`config.mk`:
```
export PLATFORM = ihp-sg13g2
export DESIGN_NAME = crypto_stream_ctrl
export DESIGN_NICKNAME = d
export VERILOG_FILES = /design/src/rtl/crypto_stream_ctrl.sv
export SDC_FILE = /design/constraint.sdc
export NUM_CORES = 1
export LEC_CHECK = 0
export ABC_AREA = 1
export BUFFER_PORTS_ARGS = -buffer_cell sg13g2_buf_4
export CAP_MARGIN = 20
export CORE_MARGIN = 22
export CORE_UTILIZATION = 51
export CTS_CLUSTER_DIAMETER = 50
export DETAILED_ROUTE_END_ITERATION = 16
export GPL_ROUTABILITY_DRIVEN = 0
export PLACE_DENSITY_LB_ADDON = 0.3
export SLEW_MARGIN = 25
export SYNTH_ARGS = -nofsm -noshare
export SYNTH_HDL_FRONTEND = slang
export SYNTH_SLANG_ARGS = --single-unit
```
`constraint.sdc`:
```
create_clock -name clk -period 1.29 [get_ports clk]
set_input_delay 0.0645 -clock clk [delete_from_list [all_inputs] [get_ports clk]]
set_output_delay 0.0645 -clock clk [all_outputs]
set_load 0.02 [all_outputs]
```
`src/rtl/crypto_stream_ctrl.sv`:
```
// Flow-controlled feeder for the combinational crypto coproc: input FIFO, one-hot
// enc/dec drive held for SETTLE cycles, single-entry result register on a valid/ready stream.
module crypto_stream_ctrl #(
  parameter int DATA_W = 16,
  parameter int DEPTH  = 4,
  parameter int SETTLE = 1
) (
  input  logic                     clk,
  input  logic                     rst_n,
  input  logic                     in_valid,
  output logic                     in_ready,
  input  logic [DATA_W-1:0]        in_data,
  input  logic                     in_mode,
  output logic                     out_valid,
  input  logic                     out_ready,
  output logic [DATA_W-1:0]        out_data,
  output logic                     out_mode,
  output logic [DATA_W-1:0]        cp_data_in,
  output logic                     cp_enc,
  output logic                     cp_dec,
  input  logic [DATA_W-1:0]        cp_data_out,
  output logic [$clog2(DEPTH):0]   fifo_count,
  output logic                     busy
);

  // state | meaning
  // IDLE  | nothing at the coproc; pop when the FIFO holds a word
  // WAIT  | operand and enc/dec driven, counting down the settle time
  // HOLD  | result presented on out_*, waiting for the consumer
  typedef enum logic [1:0] {IDLE, WAIT, HOLD} state_t;

  localparam int PW = $clog2(DEPTH);
  localparam int CW = PW + 1;
  localparam int TW = $clog2(SETTLE + 1);

  state_t state, state_d;

  logic [DATA_W:0]   mem [DEPTH];
  logic [PW-1:0]     wr_ptr, rd_ptr;
  logic [TW-1:0]     cnt;
  logic [DATA_W:0]   head;
  logic              push, pop, capture, mode_q;

  // Acceptance depends on occupancy only, so a full FIFO refuses even during a pop.
  assign in_ready = fifo_count < CW'(DEPTH);
  assign push     = in_valid && in_ready;
  assign head     = mem[rd_ptr];
  assign busy     = (state != IDLE) || (fifo_count != '0);

  always_ff @(posedge clk or negedge rst_n) begin
    if (!rst_n) state <= IDLE;
    else        state <= state_d;
  end

  always_comb begin
    state_d = state;
    pop     = 1'b0;
    capture = 1'b0;
    case (state)
      IDLE: begin
        if (fifo_count != '0) begin
          pop     = 1'b1;
          state_d = WAIT;
        end
      end
      WAIT: begin
        if (cnt == TW'(1)) begin
          capture = 1'b1;
          state_d = HOLD;
        end
      end
      HOLD: begin
        if (out_ready) begin
          if (fifo_count != '0) begin
            pop     = 1'b1;
            state_d = WAIT;
          end else begin
            state_d = IDLE;
          end
        end
      end
      default: state_d = IDLE;
    endcase
  end

  always_ff @(posedge clk) begin
    if (push) mem[wr_ptr] <= {in_mode, in_data};
  end

  always_ff @(posedge clk or negedge rst_n) begin
    if (!rst_n) begin
      wr_ptr     <= '0;
      rd_ptr     <= '0;
      fifo_count <= '0;
    end else begin
      if (push) wr_ptr <= wr_ptr + 1'b1;
      if (pop)  rd_ptr <= rd_ptr + 1'b1;
      case ({push, pop})
        2'b10:   fifo_count <= fifo_count + 1'b1;
        2'b01:   fifo_count <= fifo_count - 1'b1;
        default: fifo_count <= fifo_count;
      endcase
    end
  end

  always_ff @(posedge clk or negedge rst_n) begin
    if (!rst_n) begin
      cp_data_in <= '0;
      cp_enc     <= 1'b0;
      cp_dec     <= 1'b0;
      mode_q     <= 1'b0;
      cnt        <= '0;
      out_data   <= '0;
      out_mode   <= 1'b0;
      out_valid  <= 1'b0;
    end else begin
      if (state == HOLD && out_ready) out_valid <= 1'b0;
      if (pop) begin
        cp_data_in <= head[DATA_W-1:0];
        cp_enc     <= ~head[DATA_W];
        cp_dec     <= head[DATA_W];
        mode_q     <= head[DATA_W];
        cnt        <= TW'(SETTLE);
      end
      if (state == WAIT) begin
        cnt <= cnt - 1'b1;
        if (capture) begin
          out_data  <= cp_data_out;
          out_mode  <= mode_q;
          out_valid <= 1'b1;
          cp_enc    <= 1'b0;
          cp_dec    <= 1'b0;
        end
      end
    end
  end

endmodule
```
==> out/metrics.cfg, run 1 <==
[layout]
layout.cell_area.non_filler_um2 = 12450
layoutNonFillerInstCount = 764
antenna-diode-count = 0
final_nets = 790
syn_to_final_growth_pct = 32.39
drive_above_1_share_pct = 20.29

[worst_setup_path]
start_kind = flop
worstPathMaxFanout = 8
endpoint_kind = flop
worstPathRequired_ns = 1.58
crit_type = flop to flop
arrival_ns = 1.42

[power_and_ir_drop]
ir_worst_vdd_uv = 20200
p_leak_nw = 442.1
p_sw_share_pct = 26.80
p_total_mw = 15.33
powerDensity_nw_per_um2 = 1231
clkPwrFrac_pct = 19.4
p_int_mw = 11.22
power_frac_comb_pct = 29.2
sequentialPowerShare_pct = 51.4
power_switching_mw = 4.108

[sta]
drv_fanout = 1
min_period_over_period_pct = 87.76
rsz0062_at_grt = false
fin_worst_skew_ns = 0.008974
final.setup.tns_ns = 0
max_freq_mhz = 883.4
hold_viol = 0
relSlewSlack_pct = 90.00
slew_viol_final = 0
timing.hold.ws_ns = 0.2249
final.min_clock_period_ns = 1.132
finalSetupViolations = 0
tightestPinTransition_ns = 0.2507

[synthesis]
ys_seq_area_share_pct = 59.90
yosysTopAreaCell = dfrbpq_1
synthXorXnorAreaFrac_pct = 0.6173
synth_compound_area_share_pct = 14.18
netlist.area_leader.share_pct = 59.90
ys_top_cells_by_area = dfrbpq_1 (60%), o21ai_1 (12%), mux2_1 (6.4%)
synth_comb_area_leader = compound AO/OA/AOI/OAI gates
yosys.area_share.simple_pct = 9.587
ys_types = 24
yosysWarnings = 1
synth_area_um2 = 9406
ys_seq_elements = 115
synth.area.mux_share_pct = 6.366
synth_cells = 497
syn_avg_cell_area_um2 = 18.93

[routing]
wl_metal4_um = 445
first_iter_violations = 161
route.detailed.drc = 0
wl_per_cell_um = 23.65
dr.pass1.iters = 4
wl_metal2_mm = 9.888
vias = 4105
vias_per_cell = 5.373
routed_wl_mm = 18.07
postRouteAntennaNets = 0
metal3_length_mm = 7.736

[cts]
clk_latency_ns = 0.42
cts.clk_slew.worst_paths_ns = 0.04
cts_sinks = 115
cts_resized = 0
ctsRootBufferMaster = buf_4
cts_made_buffers = 49
clockBufferDepth = 3
h-tree-depth = 5
cts_tree = built

[floorplan]
initial_core_util_pct = 52.52
die_w_um = 179.8
num_io_pins = 78
die_h_um = 179.8
nWellTaps = 0
core_um2 = 17910
dieArea_um2 = 32330
num_rows = 35

[place]
place_hpwl_mm = 12.87
place_inst = 664
io_buffers = 77
placed_cell_area_um2 = 10920

[global_route]
grt_usage_pct = 7.721
grt_pass1_wl_mm = 28.01
overflow = 0
grt_most_used_layer = Metal2
grt_pass1_vias = 4308
metal3_usage_pct = 11.79
grt_util_metal2_pct = 19.93
antenna_found_initial = 0
grt_max_degree = 17
metal4_usage_pct = 0.1286

[status]
violations = fanout limit
outcome = complete, but fails checks

[min_path]
hp-class = input port to flop

[run]
drv_cap = 0

==> layout make-up <==
class | count | area, um^2
fill | 809 | 5456
inverter | 50 | 326.6
sequential | 115 | 5634
multi-input combinational | 301 | 2892
clock buffer | 49 | 856.4
clock inverter | 13 | 70.76
tie | 68 | 493.5
timing repair buffer | 168 | 2179
==> state kept, by name, indices dropped and copies added (netlist names) <==
name,cells
fifo_count,3
out_mode,1
mem,68
mode_q,1
out_data,16
rd_ptr,2
cp_enc,1
cnt,1
cp_dec,1
cp_data_in,16
out_valid,1
state,2
wr_ptr,2
==> worst max-delay path: stages (launching register included) <==
cell      delay [ns]
dfrbpq_1        0.22
nor2_2          0.09
nand2_2         0.09
nand2_2         0.12
buf_1           0.23
nand2_2         0.09
mux2_1          0.13
o21ai_1         0.04
==> stage by stage <==
| stage | utilization, % | setup WS [ns] |
|---|---|---|
| after detailed placement | 60.95 | 0.05269 |
| after global routing | 69.53 | 0.06444 |
| after CTS | 69.41 | 0.03360 |
| after global placement | 60.95 | 0.09614 |
| final | 69.53 | 0.1579 |
| after floorplan | - | 0.3781 |
==> kinds of logic after synthesis <==
kind of cell | Yosys count
AOI/OAI and AO/OA | 146
and+or+nand+nor | 118
DFF | 115
buffers and inverters | 80
muxes | 33
xor gates and xnor gates | 4
other | 1
==> layout by cell type (no fill, tap or decap), types with 5 or more instances in the layout <==
cell           count
tiehi             68
buf_8             19
inv_1             56
a21oi_1           22
nand2_2            5
o21ai_1          122
dlygate4sd3_1     36
buf_4            111
buf_2             10
nand3_1            9
nor2_1            21
buf_1             41
nand2_1           80
dfrbpq_1         115
mux2_1            33
==> synth_stat cells <==
master	n
nand3_1	9
a21o_1	1
inv_2	4
inv_16	1
xnor2_1	3
nand2_1	80
nand2_2	5
nand4_1	1
inv_4	1
a21oi_2	1
nor2_2	2
buf_2	7
xor2_1	1
buf_4	9
nor2_1	21
inv_8	1
dfrbpq_1	115
o21ai_1	122
mux2_1	33
buf_8	13
inv_1	43
a21oi_1	22
tiehi	1
buf_16	1
==> power by group through the flow <==
stage	logic, mW	registers, mW	clock network (mW)
2_1_floorplan	2.81	8.05	0
3_3_place_gp	4.23	7.88	0
3_5_place_dp	4.38	7.92	0
4_1_cts	4.49	7.88	3.01
5_1_grt	4.97	7.99	3.20
6_report	4.48	7.88	2.97
==> per-layer routing <==
| metal | vias up | share of wire (%) |
|---|---|---|
| Metal1 | 2194 | - |
| Metal2 | 1831 | 55 |
| Metal3 | 80 | 43 |
| Metal4 | 0 | 2.5 |
| Metal5 | - | 0 |
==> worst paths after layout <==
| kind | end | depth (start not counted) | startpoint | slack [ns] |
|---|---|---|---|---|
| max | fifo_count[1] | 7 | fifo_count[0] | 0.16 |
| min | out_data[10] | 3 | cp_data_out[10] | 0.22 |
| max reg2reg | fifo_count[1] | 7 | fifo_count[0] | 0.16 |
| min reg2reg | mem[2][3] | 2 | mem[2][3] | 0.29 |
| max in group asynchronous | cp_data_in[9] | 3 | rst_n | 0.74 |
| min in group asynchronous | out_data[9] | 3 | rst_n | 0.39 |
==> timing repair <==
item / CTS / global route
hold endpoints to repair: 93 / 0
setup buffers: 0 / 2
hold buffers: 36 / 0
setup endpoints to repair: 0 / 14
Power figures use the tool's default switching activity.
==> run 2: changes to the inputs <==
--- a/config.mk
+++ b/config.mk
@@ -9,10 +9,11 @@
 export BUFFER_PORTS_ARGS = -buffer_cell sg13g2_buf_4
 export CAP_MARGIN = 20
 export CORE_MARGIN = 22
-export CORE_UTILIZATION = 51
+export CORE_UTILIZATION = 36
 export CTS_CLUSTER_DIAMETER = 50
 export DETAILED_ROUTE_END_ITERATION = 16
 export GPL_ROUTABILITY_DRIVEN = 0
+export HOLD_SLACK_MARGIN = 0.08
 export PLACE_DENSITY_LB_ADDON = 0.3
 export SLEW_MARGIN = 25
 export SYNTH_ARGS = -nofsm -noshare
==> out/metrics.cfg, run 2 (same netlist as run 1, synthesis figures left out) <==
[global_route]
grt_pass1_wl_mm = 28.74  ; +2.6%
overflow = 0  ; unchanged
grt_max_degree = 17  ; unchanged
grt_usage_pct = 5.945  ; -1.8 points
antenna_found_initial = 0  ; unchanged
grt_pass1_vias = 4485  ; +4.1%

[layout]
final_common_cell = o21ai_1
mostFrequentLayoutCells = o21ai_1 (122), dfrbpq_1 (115), nand2_1 (80)
fillers = 1428  ; +77%
antenna-diode-count = 0  ; unchanged
layout.cell_area.non_filler_um2 = 13020  ; +4.5%
largest_reg_flops = 68  ; unchanged
syn_to_final_growth_pct = 38.39
drive_above_1_share_pct = 20.16  ; -0.13 points
reg_top3 = mem x68, cp_data_in x16, out_data x16
largest-register = mem
final_nets = 785  ; -0.63%

[power_and_ir_drop]
ir_worst_vdd_uv = 26720  ; +32%
powerDensity_nw_per_um2 = 1337  ; +8.6%
p_leak_nw = 897.3  ; +100%
p_total_mw = 17.41  ; +14%

[floorplan]
initial_core_util_pct = 36.73  ; -16 points
num_io_pins = 78  ; unchanged
die_h_um = 205.6  ; +14%
dieArea_um2 = 42290  ; +31%
num_rows = 42  ; +20%
die_w_um = 205.6  ; +14%
nWellTaps = 0  ; unchanged
core_um2 = 25600  ; +43%

[worst_setup_path]
start_kind = flop
worstPathRequired_ns = 1.52  ; -0.06 ns
endpoint_kind = flop
worstPathMaxFanout = 8  ; unchanged
crit_chain = inv_8, nand2_2, inv_4, nand3_1, buf_1, o21ai_1
slowest_delay_ns = 0.27  ; +0.04 ns
crit_type = flop to flop
worst_path_max_delay_cell = nand3_1
arrival_ns = 1.38  ; -0.04 ns

[sta]
min_period_over_period_pct = 89.63  ; +1.9 points
tightestPinTransition_ns = 0.3118  ; +0.06103 ns
drv_fanout = 1  ; unchanged
rsz0062_at_grt = false
final.setup.tns_ns = 0  ; unchanged
relSlewSlack_pct = 87.57  ; -2.4 points
final.min_clock_period_ns = 1.156  ; +0.02418 ns
hold_viol = 0  ; unchanged
fin_worst_skew_ns = 0.004585  ; -0.004389 ns
finalSetupViolations = 0  ; unchanged
max_freq_mhz = 864.9  ; -2.1%
slew_viol_final = 0  ; unchanged

[routing]
route.detailed.drc = 0  ; unchanged
dr.pass1.iters = 4  ; unchanged
first_iter_violations = 136  ; -16%
vias = 4064  ; -1.0%
vias_per_cell = 5.354  ; -0.35%
routed_wl_mm = 18.24  ; +0.94%
postRouteAntennaNets = 0  ; unchanged
wl_per_cell_um = 24.03  ; +1.6%

[status]
violations = fanout limit
outcome = complete, but fails checks

[cts]
cts_sinks = 115  ; unchanged
clk_latency_ns = 0.36  ; -0.06 ns
cts.clk_slew.worst_paths_ns = 0.02  ; -0.02 ns
cts_tree = built
ctsRootBufferMaster = buf_8
clockBufferDepth = 3  ; unchanged
cts_resized = 0  ; unchanged
cts_made_buffers = 49  ; unchanged
h-tree-depth = 5  ; unchanged

[place]
placed_cell_area_um2 = 10850  ; -0.57%
io_buffers = 77  ; unchanged
place_hpwl_mm = 13.32  ; +3.5%

[run]
drv_cap = 0  ; unchanged

[min_path]
hp-class = input port to async pin

run 2: cell count changes in the layout (fill, tap and decap cells not counted), sizes merged:
cell,change
buf,-5
run 2: what timing repair did:
item                                   in CTS  in global routing
setup endpoints to repair                   0                  0
endpoints found under the hold margin      95                  0
setup buffers                               0                  0
hold buffers                               36                  0
run 2: worst max-delay path: cells and delay by family, from the launching register on:
| family | cells | cell delay [ns] |
|---|---|---|
| and+or+nand+nor | 2 | 0.37 |
| buffers and inverters | 3 | 0.32 |
| DFF | 1 | 0.22 |
| AOI/OAI and AO/OA | 1 | 0.11 |
run 2: layer usage:
layer / GRT usage, % / up-vias / wire length [um]
Metal1: - / 2185 / -
Metal4: 0.1050 / 0 / 429
Metal3: 10.14 / 59 / 8628
Metal2: 13.94 / 1820 / 9183
Metal5: 0 / - / 0
run 2: cell type report:
cell class | instances | area, um^2 | share of cell area (%)
Sequential cell | 115 | 5634 | 43.28
Multi-Input combinational cell | 301 | 2892 | 22.22
Timing Repair Buffer | 163 | 2096 | 16.10
Clock buffer | 49 | 1504 | 11.56
Tie cell | 68 | 493.5 | 3.791
Inverter | 50 | 326.6 | 2.509
Clock inverter | 13 | 70.76 | 0.5436
run 2: path summary, 6_finish.rpt:
| kind | start | endpoint | slack (ns) | depth (start not counted) |
|---|---|---|---|---|
| max | fifo_count[2] | mem[3][8] | 0.13 | 6 |
| min | rst_n | state[0] | 0.27 | 2 |
| max reg2reg | fifo_count[2] | mem[3][8] | 0.13 | 6 |
| min reg2reg | mem[1][3] | mem[1][3] | 0.29 | 2 |
| max in group asynchronous | rst_n | out_data[1] | 0.58 | 4 |
| min in group clk | cp_data_out[1] | out_data[1] | 0.28 | 3 |
run 2: power breakdown:
| part | switching, mW | total (mW) | internal (mW) |
|---|---|---|---|
| clock | 1.42 | 5.12 | 3.70 |
| combinational | 2.33 | 4.40 | 2.08 |
| sequential | 0.638 | 7.88 | 7.25 |
| total | 4.38 | 17.4 | 13.0 |
run 2: stage by stage:
| step | hold WS, ns | utilization [%] | cells | worst slack (ns) |
|---|---|---|---|---|
| 3_3_place_gp | 0.2595 | 42.39 | 661 | 0.2124 |
| 2_1_floorplan | 0.1615 | - | 564 | 0.3781 |
| 3_5_place_dp | 0.2618 | 42.39 | 661 | 0.1542 |
| 4_1_cts | 0.2642 | 50.84 | 759 | 0.1370 |
| 6_report | 0.2719 | 50.84 | 759 | 0.1338 |
| 5_1_grt | 0.2614 | 50.84 | 759 | 0.02767 |
